This design was run with a modified .lib file in place of the original IHP SG13G2 PDK's. Gate delays, capacitances and power were changed (see the excerpt below), so these are not the results of the original IHP SG13G2. The PDK's .lef, .gds and wire RC files are unchanged.

File: config.mk
export PLATFORM = ihp-sg13g2
export DESIGN_NAME = demux1x2_reg
export DESIGN_NICKNAME = d
export VERILOG_FILES = /design/src/rtl/demux1x2_reg.sv
export SDC_FILE = /design/constraint.sdc
export NUM_CORES = 1
export LEC_CHECK = 0
export BUFFER_PORTS_ARGS = -buffer_cell sg13g2_buf_2
export CAP_MARGIN = 40
export CORE_AREA = 20 20 83 86
export DETAILED_ROUTE_END_ITERATION = 10
export DIE_AREA = 0 0 103 106
export GPL_TIMING_DRIVEN = 0
export LIB_FILES = /design/modified/sg13g2_stdcell_typ_1p20V_25C.lib
export PLACE_DENSITY_LB_ADDON = 0.15
export SLEW_MARGIN = 0
export SYNTH_ARGS = -nofsm -noshare
export SYNTH_HDL_FRONTEND = slang
export SYNTH_SLANG_ARGS = --single-unit
File: constraint.sdc
create_clock -name CLK -period 0.8 [get_ports CLK]
set_input_delay 0.12 -clock CLK [delete_from_list [all_inputs] [get_ports CLK]]
set_output_delay 0.12 -clock CLK [all_outputs]
set_load 0.005 [all_outputs]
File: src/rtl/demux1x2_reg.sv
// demux1x2_reg: registered 1-to-2 valid/ready demux, one output register per branch; optional DEMUX_XFER_CNT_EN adds per-branch load counters
module demux1x2_reg #(
  parameter int WIDTH = 8
) (
  input  logic             CLK,
  input  logic             RESET,
  input  logic             SELECT,
  input  logic [WIDTH-1:0] DATAIN,
  input  logic             IN_VALID,
  output logic             IN_READY,
  output logic [WIDTH-1:0] DATAOUT1,
  output logic             OUT1_VALID,
  input  logic             OUT1_READY,
  output logic [WIDTH-1:0] DATAOUT2,
  output logic             OUT2_VALID,
  input  logic             OUT2_READY
`ifdef DEMUX_XFER_CNT_EN
  ,
  output logic [7:0]       CNT1,
  output logic [7:0]       CNT2
`endif
);
  typedef enum logic {EMPTY, FULL} state_t;
  state_t state1_q, state1_d, state2_q, state2_d;
  logic [WIDTH-1:0] data1_q, data1_d, data2_q, data2_d;
  logic load1, load2;
  // readiness depends only on the selected branch; each branch loads, drains or holds
  always_comb begin
    IN_READY = SELECT ? (state2_q == EMPTY || OUT2_READY) : (state1_q == EMPTY || OUT1_READY);
    load1    = IN_VALID && IN_READY && !SELECT;
    load2    = IN_VALID && IN_READY && SELECT;
    state1_d = load1 ? FULL : (state1_q == FULL && OUT1_READY) ? EMPTY : state1_q;
    state2_d = load2 ? FULL : (state2_q == FULL && OUT2_READY) ? EMPTY : state2_q;
    data1_d  = load1 ? DATAIN : data1_q;
    data2_d  = load2 ? DATAIN : data2_q;
  end
  // branch state and data registers; reset drops any held word
  always_ff @(posedge CLK or negedge RESET) begin
    if (!RESET) begin
      state1_q <= EMPTY;
      state2_q <= EMPTY;
      data1_q  <= '0;
      data2_q  <= '0;
    end else begin
      state1_q <= state1_d;
      state2_q <= state2_d;
      data1_q  <= data1_d;
      data2_q  <= data2_d;
    end
  end
  assign OUT1_VALID = (state1_q == FULL);
  assign OUT2_VALID = (state2_q == FULL);
  assign DATAOUT1   = data1_q;
  assign DATAOUT2   = data2_q;
`ifdef DEMUX_XFER_CNT_EN
  logic [7:0] cnt1_q, cnt2_q;
  // per-branch input transfer counters, wrapping at 255
  always_ff @(posedge CLK or negedge RESET) begin
    if (!RESET) begin
      cnt1_q <= '0;
      cnt2_q <= '0;
    end else begin
      cnt1_q <= cnt1_q + 8'(load1);
      cnt2_q <= cnt2_q + 8'(load2);
    end
  end
  assign CNT1 = cnt1_q;
  assign CNT2 = cnt2_q;
`endif
endmodule
File: ihp-sg13g2_excerpts/config.mk
# Excerpt of ihp-sg13g2/config.mk
# A value set with ?= is a default, which the design's own settings replace.
export DONT_USE_CELLS += \
sg13g2_lgcp_1 \
sg13g2_sighold \
sg13g2_slgcp_1 \
sg13g2_dfrbp_2
export MIN_ROUTING_LAYER    ?= Metal2
export MAX_ROUTING_LAYER    ?= Metal5
File: ihp-sg13g2_excerpts/tech.lef
# Excerpt of ihp-sg13g2/lef/sg13g2_tech.lef
LAYER Metal1
  TYPE ROUTING ;
  DIRECTION HORIZONTAL ;
  PITCH 0.42 ;
  WIDTH 0.16 ;
END Metal1
LAYER Metal2
  TYPE ROUTING ;
  DIRECTION VERTICAL ;
  PITCH 0.48 ;
  WIDTH 0.20 ;
END Metal2
LAYER Metal3
  TYPE ROUTING ;
  DIRECTION HORIZONTAL ;
  PITCH 0.42 ;
  WIDTH 0.20 ;
END Metal3
LAYER Metal4
  TYPE ROUTING ;
  DIRECTION VERTICAL ;
  PITCH 0.48 ;
  WIDTH 0.20 ;
END Metal4
LAYER Metal5
  TYPE ROUTING ;
  DIRECTION HORIZONTAL ;
  PITCH 0.42 ;
  WIDTH 0.20 ;
END Metal5
# Excerpt of ihp-sg13g2/lef/sg13g2_stdcell.lef
SITE CoreSite
  CLASS CORE ;
  SIZE 0.48 BY 3.78 ;
END CoreSite
File: ihp-sg13g2_excerpts/setRC.tcl
# Excerpt of ihp-sg13g2/setRC.tcl
# kohm/um and pF/um, for estimates until the routed wires are extracted.
set_layer_rc -layer Metal2 -resistance 2.53519E-03 -capacitance 1.69121E-04
set_layer_rc -layer Metal3 -resistance 1.54329E-03 -capacitance 1.82832E-04
set_layer_rc -layer Metal4 -resistance 6.31424E-04 -capacitance 1.66454E-04
set_layer_rc -layer Metal5 -resistance 6.84051E-04 -capacitance 8.57431E-05
set_wire_rc -signal -resistance 2.07259E-03 -capacitance 1.73072E-04
set_wire_rc -clock -resistance 2.48603E-03 -capacitance 1.44812E-04
File: ihp-sg13g2_excerpts/modified/cells.lib
/* modified .lib: these are not the original PDK's values */
/* An excerpt, not the whole library; the values are the modified ones that the flow read. It holds,
   for a selection of cell families, the type with the most instances after synthesis of run 1. It
   also covers part of the worst setup path after layout of run 1. Some of that path's arcs have
   their delay table, with only the index points near the path's slews and loads. Further tables are
   examples, with their first few index points only. Everything else is left out. */
/* /design/modified/sg13g2_stdcell_typ_1p20V_25C.lib (modified) */
library (sg13g2_stdcell_typ_1p20V_25C) {
  delay_model : table_lookup;
  capacitive_load_unit (1,pf);
  leakage_power_unit : "1pW";
  time_unit : "1ns";
  voltage_unit : "1V";
  nom_voltage : 1.2;
  power_lut_template (POWER_7x7ds1) {
    variable_1 : input_transition_time;
    variable_2 : total_output_net_capacitance;
  }
  lu_table_template (TIMING_DELAY_7x7ds1) {
    variable_1 : input_net_transition;
    variable_2 : total_output_net_capacitance;
  }
  power_lut_template (passive_POWER_7x1ds1) {
    variable_1 : input_transition_time;
  }
  cell (sg13g2_a21oi_1) {
    area : 9.072;
    cell_leakage_power : 119.056;
    pin (Y) {
      direction : "output";
      function : "!((A1*A2)+B1)";
      timing () {
        related_pin : "A2";
        timing_sense : negative_unate;
        timing_type : combinational;
        cell_fall (TIMING_DELAY_7x7ds1) {
          index_1 ("0.0186, 0.0966");
          index_2 ("0.001, 0.0234");
          values ( \
            "0.0498481, 0.157597", \
            "0.0826787, 0.200165" \
          );
        }
      }
    }
    pin (A1) {
      direction : "input";
      capacitance : 0.00256183;
      rise_capacitance : 0.00253803;
      fall_capacitance : 0.00258563;
    }
    pin (A2) {
      direction : "input";
      capacitance : 0.00259207;
      rise_capacitance : 0.00263145;
      fall_capacitance : 0.00255269;
    }
    pin (B1) {
      direction : "input";
      capacitance : 0.00244655;
      rise_capacitance : 0.00250648;
      fall_capacitance : 0.00238662;
    }
  }
  cell (sg13g2_buf_2) {
    area : 9.072;
    pin (X) {
      direction : "output";
      function : "A";
      timing () {
        related_pin : "A";
        timing_sense : positive_unate;
        timing_type : combinational;
        cell_fall (TIMING_DELAY_7x7ds1) {
          index_1 ("0.0186, 0.0966, 0.174");
          index_2 ("0.001, 0.0468");
          values ( \
            "0.0451753, 0.0907003", \
            "0.0720232, 0.11851", \
            "0.0896747, 0.137571" \
          );
        }
      }
    }
    pin (A) {
      direction : "input";
      capacitance : 0.00220018;
      rise_capacitance : 0.00223692;
      fall_capacitance : 0.00216344;
    }
  }
  cell (sg13g2_buf_4) {
    area : 14.5152;
    cell_leakage_power : 290.124;
    pin (X) {
      direction : "output";
      function : "A";
    }
    pin (A) {
      direction : "input";
      capacitance : 0.00310981;
      rise_capacitance : 0.00324173;
      fall_capacitance : 0.00297789;
    }
  }
  cell (sg13g2_dfrbpq_1) {
    area : 48.9888;
    cell_leakage_power : 883.193;
    pin (Q) {
      direction : "output";
      function : "IQ";
      timing () {
        related_pin : "CLK";
        timing_sense : non_unate;
        timing_type : rising_edge;
        cell_rise (TIMING_DELAY_7x7ds1) {
          index_1 ("0.0186, 0.0966");
          index_2 ("0.001, 0.0234, 0.039");
          values ( \
            "0.15006, 0.212694, 0.254277", \
            "0.186128, 0.249314, 0.291009" \
          );
        }
      }
    }
    pin (CLK) {
      direction : "input";
      capacitance : 0.00254811;
      rise_capacitance : 0.0027318;
      fall_capacitance : 0.00233379;
      internal_power () {
        rise_power (passive_POWER_7x1ds1) {
          index_1 ("0.0186, 0.0966");
          values ( \
            "0.00718042, 0.00692933" \
          );
        }
      }
    }
    pin (D) {
      direction : "input";
      capacitance : 0.00130605;
      rise_capacitance : 0.00129677;
      fall_capacitance : 0.00131534;
    }
    pin (RESET_B) {
      direction : "input";
      capacitance : 0.00467973;
      rise_capacitance : 0.00468886;
      fall_capacitance : 0.00467211;
    }
    ff (IQ,IQN) {
      clear : "RESET_B'";
      clocked_on : "CLK";
      next_state : "D";
    }
  }
  cell (sg13g2_inv_1) {
    area : 5.4432;
    cell_leakage_power : 100.175;
    pin (Y) {
      direction : "output";
      function : "!(A)";
      timing () {
        related_pin : "A";
        timing_sense : negative_unate;
        timing_type : combinational;
        cell_rise (TIMING_DELAY_7x7ds1) {
          index_1 ("0.0186, 0.0966, 0.174");
          index_2 ("0.001, 0.0234");
          values ( \
            "0.0148066, 0.0611258", \
            "0.02868, 0.0917129", \
            "0.0356107, 0.115942" \
          );
        }
      }
    }
    pin (A) {
      direction : "input";
      capacitance : 0.00243733;
      rise_capacitance : 0.00248132;
      fall_capacitance : 0.00239335;
    }
  }
  cell (sg13g2_mux2_1) {
    area : 18.144;
    cell_leakage_power : 310.387;
    pin (X) {
      direction : "output";
      function : "(!S*A0)+(S*A1)";
      timing () {
        related_pin : "A0";
        timing_sense : positive_unate;
        timing_type : combinational;
        cell_rise (TIMING_DELAY_7x7ds1) {
          index_1 ("0.0186, 0.0966");
          index_2 ("0.001, 0.0234");
          values ( \
            "0.0567666, 0.107509", \
            "0.0822841, 0.133266" \
          );
        }
      }
      internal_power () {
        related_pin : "S";
        rise_power (POWER_7x7ds1) {
          index_1 ("0.0186, 0.0966");
          index_2 ("0.001, 0.0234");
          values ( \
            "0.00653527, 0.00680931", \
            "0.00646951, 0.00672965" \
          );
        }
      }
    }
    pin (A0) {
      direction : "input";
      capacitance : 0.00255811;
      rise_capacitance : 0.00259717;
      fall_capacitance : 0.00251903;
    }
    pin (A1) {
      direction : "input";
      capacitance : 0.00265384;
      rise_capacitance : 0.00269275;
      fall_capacitance : 0.00261493;
    }
    pin (S) {
      direction : "input";
      capacitance : 0.00464629;
      rise_capacitance : 0.00468886;
      fall_capacitance : 0.00460371;
    }
  }
  cell (sg13g2_nand2b_2) {
    area : 14.5152;
    cell_leakage_power : 187.137;
    pin (Y) {
      direction : "output";
      function : "!(!A_N*B)";
      timing () {
        related_pin : "A_N";
        timing_sense : positive_unate;
        timing_type : combinational;
        cell_rise (TIMING_DELAY_7x7ds1) {
          index_1 ("0.0186, 0.0966, 0.174");
          index_2 ("0.001, 0.0468, 0.078");
          values ( \
            "0.0814805, 0.163476, 0.215723", \
            "0.128777, 0.211526, 0.2638", \
            "0.16073, 0.244838, 0.296911" \
          );
        }
      }
    }
    pin (A_N) {
      direction : "input";
      capacitance : 0.0020457;
      rise_capacitance : 0.00207584;
      fall_capacitance : 0.00201557;
    }
    pin (B) {
      direction : "input";
      capacitance : 0.00522256;
      rise_capacitance : 0.00530879;
      fall_capacitance : 0.00513633;
    }
  }
  cell (sg13g2_nor2_1) {
    area : 7.2576;
    cell_leakage_power : 74.6312;
    pin (Y) {
      direction : "output";
      function : "!(A+B)";
      internal_power () {
        related_pin : "B";
        rise_power (POWER_7x7ds1) {
          index_1 ("0.0186, 0.0966");
          index_2 ("0.001, 0.0234");
          values ( \
            "0.00182498, 0.00216632", \
            "0.00175682, 0.00195938" \
          );
        }
      }
    }
    pin (A) {
      direction : "input";
      capacitance : 0.00246295;
      rise_capacitance : 0.00243987;
      fall_capacitance : 0.00248604;
    }
    pin (B) {
      direction : "input";
      capacitance : 0.00236444;
      rise_capacitance : 0.00242414;
      fall_capacitance : 0.00230473;
    }
  }
  cell (sg13g2_nor2b_1) {
    area : 9.072;
    pin (Y) {
      direction : "output";
      function : "!(A+!B_N)";
      timing () {
        related_pin : "B_N";
        timing_sense : positive_unate;
        timing_type : combinational;
        cell_rise (TIMING_DELAY_7x7ds1) {
          index_1 ("0.0186, 0.0966");
          index_2 ("0.001, 0.0234, 0.039");
          values ( \
            "0.0632637, 0.178815, 0.257835", \
            "0.0927775, 0.208547, 0.287809" \
          );
        }
      }
    }
    pin (A) {
      direction : "input";
      capacitance : 0.00236802;
      rise_capacitance : 0.00242788;
      fall_capacitance : 0.00230816;
    }
    pin (B_N) {
      direction : "input";
      capacitance : 0.0018354;
      rise_capacitance : 0.00185987;
      fall_capacitance : 0.00181095;
    }
  }
  cell (sg13g2_o21ai_1) {
    area : 9.072;
    cell_leakage_power : 148.169;
    pin (Y) {
      direction : "output";
      function : "!((A1+A2)*B1)";
      timing () {
        related_pin : "A1";
        timing_sense : negative_unate;
        timing_type : combinational;
        cell_rise (TIMING_DELAY_7x7ds1) {
          index_1 ("0.0186, 0.0966, 0.174");
          index_2 ("0.001, 0.0234, 0.039");
          values ( \
            "0.0641678, 0.214682, 0.317745", \
            "0.0915344, 0.245791, 0.349125", \
            "0.109329, 0.272414, 0.376127" \
          );
        }
      }
    }
    pin (A1) {
      direction : "input";
      capacitance : 0.00380985;
      rise_capacitance : 0.00391452;
      fall_capacitance : 0.00370518;
    }
    pin (A2) {
      direction : "input";
      capacitance : 0.00377488;
      rise_capacitance : 0.00398612;
      fall_capacitance : 0.00356364;
    }
    pin (B1) {
      direction : "input";
      capacitance : 0.00362688;
      rise_capacitance : 0.00372857;
      fall_capacitance : 0.00352519;
    }
  }
}
(results with the modified .lib)
The excerpt's cells in the synthesized netlist of run 1
Cells by type: dfrbpq_1 (number 18, area 881.8 um^2); mux2_1 (number 16, area 290.3 um^2); nor2_1 (number 2, area 14.5 um^2); buf_4 (number 1, area 14.5 um^2); nand2b_2 (number 1, area 14.5 um^2); a21oi_1 (number 1, area 9.1 um^2); buf_2 (number 1, area 9.1 um^2); nor2b_1 (number 1, area 9.1 um^2); o21ai_1 (number 1, area 9.1 um^2); inv_1 (number 1, area 5.4 um^2); other types (3) (number 3, area 29.0 um^2); total (number 46, area 1286.4 um^2).

Slew, load and delay along the final worst setup path of run 1
Extracted parasitics: loads include the wires, and delays are computed at the effective capacitance, not at the whole load.

Path kind: reg-to-output. Clock arrival at the launching flip-flop: 0.1303 ns.

Arcs: dfrbpq_1 (arc CLK to Q, transitions rise to rise, wire delay to the input 0.0000 ns, slew at the input 0.0426 ns, fanout 2, output load 0.0058 pF, cell delay 0.1747 ns, output arrival 0.3050 ns); nor2b_1 (arc B_N to Y, transitions rise to rise, wire delay to the input 0.0000 ns, slew at the input 0.0331 ns, fanout 3, output load 0.0098 pF, cell delay 0.1139 ns, output arrival 0.4190 ns); a21oi_1 (arc A2 to Y, transitions rise to fall, wire delay to the input 0.0001 ns, slew at the input 0.0840 ns, fanout 1, output load 0.0028 pF, cell delay 0.0868 ns, output arrival 0.5059 ns); buf_2 (arc A to X, transitions fall to fall, wire delay to the input 0.0000 ns, slew at the input 0.0497 ns, fanout 1, output load 0.0086 pF, cell delay 0.0634 ns, output arrival 0.5694 ns).

Arrival time: 0.5695 ns. Data required time: 0.6800 ns. Slack: 0.1105 ns.

(results with the modified .lib)
==> qor.txt, run 1 <==
LOGIC SYNTHESIS
--------------------------------------------------------------------------------
Synth Register Bits ...............................................           18
Share of the yosys chip area belonging to registers ...............        0.685
Post-synthesis cell type count ....................................           13
Cells after synthesis .............................................           46
Synth warnings ....................................................            1
Post-Syn Nets .....................................................           60
Synthesized area per cell .........................................    28.0 um^2
Post-synthesis instance area ...................................... 0.00129 mm^2

SETUP PATH
--------------------------------------------------------------------------------
Data arrival time of the critical path ............................       570 ps
Cells along the critical path ..................................... nor2b_1, a21oi_1, buf_2
Worst path slowest cell ...........................................     dfrbpq_1
CP endpoint kind ..................................................   output pin
Highest net fanout along the worst path ...........................            3
Kind of cell with the highest combined delay on the critical path .   flip-flops
Category of the worst setup path launch point .....................    flip-flop
Worst Setup Path Type .............................................      reg2out
Worst path bufs/invs ..............................................            1
Worst Path Required ...............................................       680 ps
Slowest cell delay on critical path ...............................       170 ps

TIMING
--------------------------------------------------------------------------------
Crit path time final ..............................................       689 ps
Pins over their fanout limit ......................................            0
Maximum clock skew at final layout ................................      5.55 ps
Transition time of the tightest slew-check pin ....................       164 ps
Unrepaired setup endpoints after global routing ...................           no
Final Hold Vio Count ..............................................            0
Setup violators final .............................................            0
Final period util .................................................        0.862
Setup tns final ...................................................         0 ps
Max Clock Freq ....................................................     1450 MHz
Final Slew Violations .............................................            0
Relative slew slack ...............................................        0.934

JOB
--------------------------------------------------------------------------------
Max capacitance violation total ...................................            0

FLOORPLAN
--------------------------------------------------------------------------------
Area inside the core boundary ..................................... 0.00377 mm^2
Area enclosed by the die boundary .................................  0.0109 mm^2
Std cell rows .....................................................           16
Initial Utilization ...............................................        0.341
Well-Tap Cells ....................................................            0
Y dimension of the die ............................................       106 um
Horiz. Die Dim ....................................................       103 um
I/O pins ..........................................................           33

CLOCK NETWORK
--------------------------------------------------------------------------------
Clk sink count ....................................................           18
Cts hold-fix bufs .................................................            0
Post-CTS Setup Repair Bufs ........................................            0
PostCTS Resize Cnt ................................................            0
Clock tree from TritonCTS .........................................        built
Reg clk slew, reported paths ......................................        40 ps
Clock Latency Late Sink ...........................................       130 ps
TritonCTS Buffers .................................................            5
Cell at the root of the clock tree ................................        buf_2
Number of H-tree branching levels .................................            2
Buffers from clock root to sink, at most ..........................            2

MIN PATH
--------------------------------------------------------------------------------
Hold Path Class ...................................................       in2reg

GLOBAL ROUTING
--------------------------------------------------------------------------------
Largest net degree at the start of global routing .................            9
Overall track demand over capacity in global routing ..............       0.0380
First-pass GRT wire length ........................................      4090 um
Total overflow reported by the global router ......................            0
Via count of the first global-routing pass ........................          538
Antenna violations before repair ..................................            0

LAYOUT
--------------------------------------------------------------------------------
Diodes inserted ...................................................            0
Total Nets Final ..................................................          101
Share of cells above drive strength 1 .............................        0.460
Final Util ........................................................        0.437
Area added between synthesis and finish ...........................        28.1%
Filler instances ..................................................          232

POWER AND IR DROP
--------------------------------------------------------------------------------
Switching Fraction ................................................        0.212
Proportion of power drawn by combinational gates ..................        0.172
P per Cell Area ...................................................  927 mW/mm^2
Largest vdd supply drop ...........................................      2.54 mV
Pleak .............................................................       193 nW
Share of total power in the clock network .........................        0.209
Register share of total power .....................................        0.619
Sw Pwr ............................................................   0.000324 W
Internal Dissipation ..............................................    0.00120 W
Power after layout ................................................    0.00153 W

ROUTING
--------------------------------------------------------------------------------
Metal4 routed WL ..................................................         0 um
Total detailed-routing wirelength .................................      2630 um
Number of nets with antenna violations after routing ..............            0
Ratio of routed vias to standard cells ............................         5.18
WL per Instance ...................................................      30.2 um
Length of routed Metal3 wiring ....................................      1260 um
Metal2 layer wirelength in the final routing ......................      1360 um
TritonRoute pass-1 iters ..........................................            3
Iteration-0 DRC count of the detailed router ......................           11
Vias ..............................................................          451
Number of remaining DRC errors ....................................            0

PLACEMENT
--------------------------------------------------------------------------------
Placer congestion estimate ........................................        0.525
Hpwl dp ...........................................................      2080 um
Count of input and output buffers .................................           32

STATUS
--------------------------------------------------------------------------------
Run status ........................................................ finished, final reports clean

## cells in the final DEF, fill, tap and decap left out, drive strengths merged
cell	instances
buf	41
dfrbpq	18
mux2	16
inv	3
nor2	2
nand2b	2
nor2b	1
a21oi	1
nand3b	1
nand2	1
o21ai	1
## per-layer routing
layer / global-route usage / part of all wire / vias up
Metal3: 0.0632 / 0.48 / 0
Metal4: 0 / 0 / 0
Metal1: - / - / 254
Metal2: 0.0929 / 0.52 / 197
Metal5: 0 / 0 / -
## power groups by stage
stage	clock network, W	logic, W	registers [W]
6_report	0.000320	0.000262	0.000945
3_3_place_gp	0	0.000265	0.000954
5_1_grt	0.000381	0.000293	0.000961
2_1_floorplan	0	0.0000859	0.000953
3_5_place_dp	0	0.000271	0.000955
4_1_cts	0.000333	0.000273	0.000949
## per-stage QoR
| stage | cells | hold slack, ps | instance area [um^2] | setup slack [ps] |
|---|---|---|---|---|
| floorplan | 46 | 196 | 1290 | 196 |
| global placement | 78 | 263 | 1580 | 119 |
| detailed placement | 80 | 267 | 1590 | 110 |
| CTS | 87 | 124 | 1650 | 98.9 |
| global route | 87 | 115 | 1650 | 35.9 |
| finish | 87 | 127 | 1650 | 111 |
## logic make-up after synthesis
kind of cell / synth area share
DFF: 0.685
muxes: 0.226
and+or+nand+nor: 0.0522
buffers and inverters: 0.0226
AOI/OAI and AO/OA: 0.0141
## state kept, by name (all words and copies together), names as in the netlist
| register | flops |
|---|---|
| DATAOUT1 | 8 |
| DATAOUT2 | 8 |
| OUT2_VALID | 1 |
| OUT1_VALID | 1 |
## Yosys cell counts
cell type   n  area [um^2]
nand3b_1    1         12.7
nand2b_1    1         9.07
inv_1       1         5.44
buf_2       1         9.07
nand2_1     1         7.26
buf_4       1         14.5
mux2_1     16          290
nor2b_1     1         9.07
nand2b_2    1         14.5
nor2_1      2         14.5
dfrbpq_1   18          882
a21oi_1     1         9.07
o21ai_1     1         9.07
## layout make-up
type                            count  area (um^2)  area share
Multi-Input combinational cell     25          376       0.228
Sequential cell                    18          882       0.535
Clock buffer                        5         45.4      0.0275
Timing Repair Buffer               34          305       0.185
Clock inverter                      2         10.9     0.00661
Buffer                              2         23.6      0.0143
Inverter                            1         5.44     0.00330
## worst register-to-register path, delay by kind of cell, from the launching register on
family | cells | stage delay (ps)
buffers and inverters | 1 | 100
flip-flops | 1 | 190
AND/OR/NAND/NOR | 2 | 140
multiplexers | 1 | 120
## path summary, 6_finish.rpt
path	slack (ps)	startpoint	cells past startpoint	endpoint
min in group asynchronous	150	RESET	1	OUT2_VALID
max reg2reg	150	OUT1_VALID	4	DATAOUT1[4]
min	130	SELECT	2	OUT1_VALID
min reg2reg	270	DATAOUT1[3]	1	DATAOUT1[3]
max in group asynchronous	260	RESET	3	DATAOUT1[3]
max	110	OUT2_VALID	3	IN_READY
No activity file was read; power rests on OpenSTA's default activity.
==> run 2, diff against run 1 <==
BUFFER_PORTS_ARGS = -buffer_cell sg13g2_buf_4   (was -buffer_cell sg13g2_buf_2)
(results with the modified .lib)
==> qor.txt, run 2 (same netlist as run 1, synthesis figures left out) <==
ROUTING
-------------------------------------------------------------------------------------
Metal4 routed WL .......................................................         0 um
Length of routed Metal3 wiring .........................................      1280 um
Iteration-0 DRC count of the detailed router ...........................           12
Ratio of routed vias to standard cells .................................         5.33
Total detailed-routing wirelength ......................................      2580 um
Vias ...................................................................          464
TritonRoute pass-1 iters ...............................................            2
Number of remaining DRC errors .........................................            0
Number of nets with antenna violations after routing ...................            0
WL per Instance ........................................................      29.7 um
Metal2 layer wirelength in the final routing ...........................      1300 um

CLOCK NETWORK
-------------------------------------------------------------------------------------
Buffers from clock root to sink, at most ...............................            2
Number of H-tree branching levels ......................................            2
Post-CTS Setup Repair Bufs .............................................            0
Cts hold-fix bufs ......................................................            0
Clock tree from TritonCTS ..............................................        built
Cell at the root of the clock tree .....................................        buf_2
TritonCTS Buffers ......................................................            5
Clk sink count .........................................................           18
Clock Latency Late Sink ................................................       120 ps
Reg clk slew, reported paths ...........................................        40 ps

SETUP PATH
-------------------------------------------------------------------------------------
R2r startpoint .........................................................   OUT2_VALID
Highest net fanout along the worst path ................................            3
Worst flop-to-flop path endpoint .......................................  DATAOUT2[6]
Worst Path Required ....................................................       680 ps
Reg-to-reg slack, setup ................................................       140 ps
R2r worst-path depth ...................................................            4
Worst Setup Path Type ..................................................      reg2out
CP endpoint kind .......................................................   output pin
Data arrival time of the critical path .................................       560 ps
Category of the worst setup path launch point ..........................    flip-flop

FLOORPLAN
-------------------------------------------------------------------------------------
Y dimension of the die .................................................       106 um
Initial Utilization ....................................................        0.341
I/O pins ...............................................................           33
Area inside the core boundary .......................................... 0.00377 mm^2
Std cell rows ..........................................................           16
Well-Tap Cells .........................................................            0
Area enclosed by the die boundary ......................................  0.0109 mm^2
Horiz. Die Dim .........................................................       103 um

MIN PATH
-------------------------------------------------------------------------------------
Hold Path Class ........................................................       in2reg
Worst hold endpoint ....................................................   OUT1_VALID
Hold path startpoint ...................................................       SELECT
Worst hold path depth ..................................................            2

LAYOUT
-------------------------------------------------------------------------------------
Most frequent standard cell in the layout excluding fill and tap cells .        buf_4
Diodes inserted ........................................................            0
Final Util .............................................................        0.484
Total Nets Final .......................................................          101
Area of combinational cells with multiple inputs .......................     379 um^2
Total area of sequential cells .........................................     882 um^2
Share of cells above drive strength 1 ..................................        0.471
Commonest non-fill, non-tap cells in the layout ........................ 33 x buf_4, 18 x dfrbpq_1, 16 x mux2_1
Area added between synthesis and finish ................................        41.9%
Filler instances .......................................................          207

STATUS
-------------------------------------------------------------------------------------
Run status ............................................................. finished, final reports clean

GLOBAL ROUTING
-------------------------------------------------------------------------------------
Via count of the first global-routing pass .............................          557
Antenna violations before repair .......................................            0
Overall track demand over capacity in global routing ...................       0.0353
Largest net degree at the start of global routing ......................            9
First-pass GRT wire length .............................................      3970 um
Total overflow reported by the global router ...........................            0

POWER AND IR DROP
-------------------------------------------------------------------------------------
Proportion of power drawn by combinational gates .......................        0.214
Share of total power in the clock network ..............................        0.198
Largest vdd supply drop ................................................      1.74 mV
Switching Fraction .....................................................        0.205
Sw Pwr .................................................................   0.000333 W
P per Cell Area ........................................................  887 mW/mm^2
Internal Dissipation ...................................................    0.00129 W
Pleak ..................................................................       185 nW
Register share of total power ..........................................        0.588

TIMING
-------------------------------------------------------------------------------------
Worst slack on hold paths ..............................................       134 ps
Setup violators final ..................................................            0
Maximum clock skew at final layout .....................................      1.88 ps
Crit path time final ...................................................       679 ps
Final Hold Vio Count ...................................................            0
Final Slew Violations ..................................................            0
Transition time of the tightest slew-check pin .........................       150 ps
Relative slew slack ....................................................        0.940
Pins over their fanout limit ...........................................            0
Unrepaired setup endpoints after global routing ........................           no
Max Clock Freq .........................................................     1470 MHz
Final period util ......................................................        0.849
Setup tns final ........................................................         0 ps
Least setup slack across all paths after layout ........................       121 ps

PLACEMENT
-------------------------------------------------------------------------------------
Placement Setup Slack ..................................................       115 ps
Placer congestion estimate .............................................        0.517
Count of input and output buffers ......................................           32
Hpwl dp ................................................................      2080 um

JOB
-------------------------------------------------------------------------------------
Max capacitance violation total ........................................            0

run 2: worst max path at each step:
stage / cells after the start / start / end
final: 3 / OUT2_VALID / IN_READY
after global routing: 3 / OUT2_VALID / IN_READY
after CTS: 3 / OUT2_VALID / IN_READY
after detailed placement: 5 / OUT1_READY / DATAOUT1[0]
after global placement: 5 / OUT1_READY / DATAOUT1[6]
after floorplan: 4 / OUT1_VALID / DATAOUT1[0]
run 2: cell type report:
class / instances / share of cell area
flip-flops and latches: 18 / 0.483
clock inverters: 2 / 0.00596
multi-input cells: 25 / 0.208
clock buffers: 5 / 0.0249
plain buffers: 2 / 0.0129
repair buffers: 34 / 0.262
inverters: 1 / 0.00298
run 2: per-stage QoR:
| stage | power [W] | area, um^2 | std cells |
|---|---|---|---|
| final | 0.00162 | 1830 | 87 |
| after global routing | 0.00170 | 1830 | 87 |
| after CTS | 0.00164 | 1820 | 87 |
| after detailed placement | 0.00132 | 1770 | 80 |
| after global placement | 0.00131 | 1750 | 78 |
| after floorplan | 0.00104 | 1290 | 46 |
run 2: what timing repair did:
item / 4_1_cts / 5_1_grt
setup endpoints to repair: 0 / 1
endpoints found under the hold margin: 0 / 0
resized for setup: 0 / 1
run 2: worst max-delay path: stages (launching register included):
cell	delay, ps
dfrbpq_1	180
nor2b_2	110
a21oi_1	90
buf_4	60
run 2: power by group through the flow:
stage / Sequential [W] / Combinational (W) / Clock (W)
after detailed placement: 0.000962 / 0.000353 / 0
after floorplan: 0.000953 / 0.0000859 / 0
final: 0.000952 / 0.000346 / 0.000321
after global routing: 0.000968 / 0.000376 / 0.000359
after CTS: 0.000956 / 0.000354 / 0.000325
after global placement: 0.000960 / 0.000347 / 0
run 2: layer usage:
layer,vias to the layer above,GRT usage,part of all wire
Metal2,209,0.0823,0.50
Metal4,0,0,0
Metal1,255,-,-
Metal5,-,0,0
Metal3,0,0.0616,0.50
==> run 3, diff against run 2 <==
ABC_AREA = 1   (was not set)
(results with the modified .lib)
==> qor.txt, run 3 <==
SETUP PATH
--------------------------------------------------------------------------------------------
Worst flop-to-flop path endpoint ..............................................  DATAOUT1[2]
R2r worst-path depth ..........................................................            7
Highest net fanout along the worst path .......................................            3
Reg-to-reg slack, setup .......................................................        70 ps
Data arrival time of the critical path ........................................       640 ps
Worst path slowest cell .......................................................     dfrbpq_2
R2r startpoint ................................................................   OUT1_VALID
Cells along the critical path ................................................. inv_4, nor2_2, buf_8, inv_2, nor2_2, a21oi_2, buf_4
CP endpoint kind ..............................................................   output pin
Worst Setup Path Type .........................................................      reg2out
Worst Path Required ...........................................................       680 ps
Slowest cell delay on critical path ...........................................       190 ps
Critical Path Most Common Cell ................................................       nor2_2
Category of the worst setup path launch point .................................    flip-flop

LOGIC SYNTHESIS
--------------------------------------------------------------------------------------------
Basic-gate share of the synthesized area counting and, or, nand and nor cells .        0.336
Fraction of post-synthesis cell area in the top cell type by area .............        0.599
Post-synthesis cell type count ................................................           12
Multiplexer share of the synthesized area .....................................            0
Xor and xnor fraction of the mapped netlist area ..............................            0
Cell type with the largest total area after synthesis .........................     dfrbpq_1
Synth warnings ................................................................            1
Main combinational cell family by area after synthesis ........................ simple AND/OR/NAND/NOR gates
Share of the yosys chip area belonging to registers ...........................        0.599
Synthesized area per cell .....................................................    18.0 um^2
Synth Register Bits ...........................................................           18
Most numerous cell in the Yosys netlist .......................................       nor2_1
Largest cells by area after synthesis ......................................... dfrbpq_1 60%, nor2_1 14%, nor4_1 12%
Post-Syn Nets .................................................................           96
Complex-gate fraction of the synthesized area .................................       0.0123
Cells after synthesis .........................................................           82
Most frequent cells after synthesis ........................................... 28 x nor2_1, 18 x dfrbpq_1, 16 x nor4_1
Post-synthesis instance area .................................................. 0.00147 mm^2
Most common flop cell mapped by yosys .........................................     dfrbpq_1

POWER AND IR DROP
--------------------------------------------------------------------------------------------
Sw Pwr ........................................................................   0.000373 W
Switching Fraction ............................................................        0.229
Internal Dissipation ..........................................................    0.00125 W
Largest vdd supply drop .......................................................      7.66 mV
Share of total power in the clock network .....................................        0.200
Register share of total power .................................................        0.567
Proportion of power drawn by combinational gates ..............................        0.233
Pleak .........................................................................       154 nW
P per Cell Area ...............................................................  763 mW/mm^2

ROUTING
--------------------------------------------------------------------------------------------
Number of remaining DRC errors ................................................            0
WL per Instance ...............................................................      24.9 um
Total detailed-routing wirelength .............................................      3360 um
Iteration-0 DRC count of the detailed router ..................................           33
Length of routed Metal3 wiring ................................................      1620 um
TritonRoute pass-1 iters ......................................................            4
Vias ..........................................................................          734
Metal2 layer wirelength in the final routing ..................................      1700 um
Ratio of routed vias to standard cells ........................................         5.44
Metal4 routed WL ..............................................................        37 um
Number of nets with antenna violations after routing ..........................            0

TIMING
--------------------------------------------------------------------------------------------
Crit path time final ..........................................................       755 ps
Setup violators final .........................................................            0
Pins over their fanout limit ..................................................            0
Final Slew Violations .........................................................            0
Unrepaired setup endpoints after global routing ...............................          yes
Max Clock Freq ................................................................     1320 MHz
Final period util .............................................................        0.944
Setup tns final ...............................................................         0 ps
Final Hold Vio Count ..........................................................            0
Least setup slack across all paths after layout ...............................      44.9 ps
Maximum clock skew at final layout ............................................      5.99 ps
Transition time of the tightest slew-check pin ................................       210 ps
Relative slew slack ...........................................................        0.916

CLOCK NETWORK
--------------------------------------------------------------------------------------------
Clock Latency Late Sink .......................................................       140 ps
TritonCTS Buffers .............................................................            5
Cell at the root of the clock tree ............................................        buf_2
Clock tree from TritonCTS .....................................................        built
Number of H-tree branching levels .............................................            2
Clk sink count ................................................................           18
Reg clk slew, reported paths ..................................................        40 ps
Buffers from clock root to sink, at most ......................................            2
Cts hold-fix bufs .............................................................            0

GLOBAL ROUTING
--------------------------------------------------------------------------------------------
Via count of the first global-routing pass ....................................          781
First-pass GRT wire length ....................................................      5160 um
Antenna violations before repair ..............................................            0
Largest net degree at the start of global routing .............................            9
Total overflow reported by the global router ..................................            0
Overall track demand over capacity in global routing ..........................       0.0464

LAYOUT
--------------------------------------------------------------------------------------------
Area of combinational cells with multiple inputs ..............................     526 um^2
Total area of sequential cells ................................................     884 um^2
Share of cells above drive strength 1 .........................................        0.430
Most frequent standard cell in the layout excluding fill and tap cells ........        buf_4
Area added between synthesis and finish .......................................        44.8%
Total Nets Final ..............................................................          149
Filler instances ..............................................................          211
Diodes inserted ...............................................................            0
Commonest non-fill, non-tap cells in the layout ............................... 33 x buf_4, 26 x nor2_1, 17 x dfrbpq_1
Final standard cell area without fillers ...................................... 0.00213 mm^2

MIN PATH
--------------------------------------------------------------------------------------------
Hold path startpoint ..........................................................    DATAIN[5]
Hold Path Class ...............................................................       in2reg
Worst hold endpoint ...........................................................  DATAOUT1[5]
Worst hold path depth .........................................................            3

PLACEMENT
--------------------------------------------------------------------------------------------
Placer congestion estimate ....................................................        0.521
Count of input and output buffers .............................................           32
Hpwl dp .......................................................................      2630 um
Placement Setup Slack .........................................................      10.3 ps
Post-DP Area .................................................................. 0.00201 mm^2

FLOORPLAN
--------------------------------------------------------------------------------------------
Std cell rows .................................................................           16
I/O pins ......................................................................           33
Horiz. Die Dim ................................................................       103 um
Y dimension of the die ........................................................       106 um
Area enclosed by the die boundary .............................................  0.0109 mm^2
Well-Tap Cells ................................................................            0
Area inside the core boundary ................................................. 0.00377 mm^2
Initial Utilization ...........................................................        0.390

STATUS
--------------------------------------------------------------------------------------------
Run status .................................................................... finished, final reports clean

JOB
--------------------------------------------------------------------------------------------
Max capacitance violation total ...............................................            0

-- run 3: cell types whose count changed in the layout (fill, tap and decap cells not counted), moves of 2 or more --
| cell | previous run | this run |
|---|---|---|
| buf_1 | 2 | 13 |
| inv_4 | 0 | 2 |
| mux2_1 | 16 | 0 |
| nor2_1 | 2 | 26 |
| nor2_2 | 0 | 9 |
| nor3_2 | 0 | 2 |
| nor4_1 | 0 | 16 |
-- run 3: metal layers --
layer / track usage / share of wire
Metal2: 0.117 / 0.51
Metal3: 0.0750 / 0.48
Metal4: 0 / 0.011
Metal5: 0 / 0
-- run 3: kinds of logic after synthesis --
logic type	Yosys count
simple gates	54
flops	18
buf+inv	8
compound gates	2
-- run 3: final cells by class --
| type | count | share of cell area |
|---|---|---|
| Sequential cell | 18 | 0.414 |
| Clock inverter | 2 | 0.00510 |
| Inverter | 5 | 0.0247 |
| Timing Repair Buffer | 47 | 0.280 |
| Multi-Input combinational cell | 56 | 0.247 |
| Buffer | 2 | 0.00850 |
| Clock buffer | 5 | 0.0213 |
-- run 3: power groups by stage --
| stage | registers (W) | clock network [W] | logic, W |
|---|---|---|---|
| after CTS | 0.000925 | 0.000336 | 0.000377 |
| final | 0.000922 | 0.000326 | 0.000380 |
| after detailed placement | 0.000932 | 0 | 0.000370 |
| after floorplan | 0.000927 | 0 | 0.0000975 |
| after global routing | 0.000934 | 0.000372 | 0.000425 |
| after global placement | 0.000927 | 0 | 0.000356 |
-- run 3: worst max path at each step --
stage / endpoint / slack, ps / from
global placement: DATAOUT2[1] / 170 / SELECT
detailed placement: DATAOUT1[6] / 10 / IN_VALID
CTS: IN_READY / 3 / OUT1_VALID
floorplan: DATAOUT1[0] / 240 / OUT1_VALID
finish: IN_READY / 40 / OUT1_VALID
global route: DATAOUT1[4] / -10 / OUT1_VALID
-- run 3: what timing repair did --
item	in CTS	in global routing
setup buffers	0	5
gates resized for setup	5	5
pin swaps	0	1
endpoints found under the setup margin	1	1
endpoints found under the hold margin	0	0
-- run 3: metrics by stage --
stage / utilization / instances / hold WS (ps) / total power (W)
final: 0.565 / 135 / 167 / 0.00163
after global routing: 0.565 / 135 / 154 / 0.00173
after CTS: 0.551 / 131 / 162 / 0.00164
after detailed placement: 0.533 / 124 / 266 / 0.00130
after global placement: 0.513 / 114 / 267 / 0.00128
after floorplan: - / 82 / 213 / 0.00102
-- run 3: critical path, delay by kind of cell (launching register included) --
kind	cells	cell delay (ps)
compound gates	1	40
buf+inv	4	170
flops	1	190
simple gates	2	110
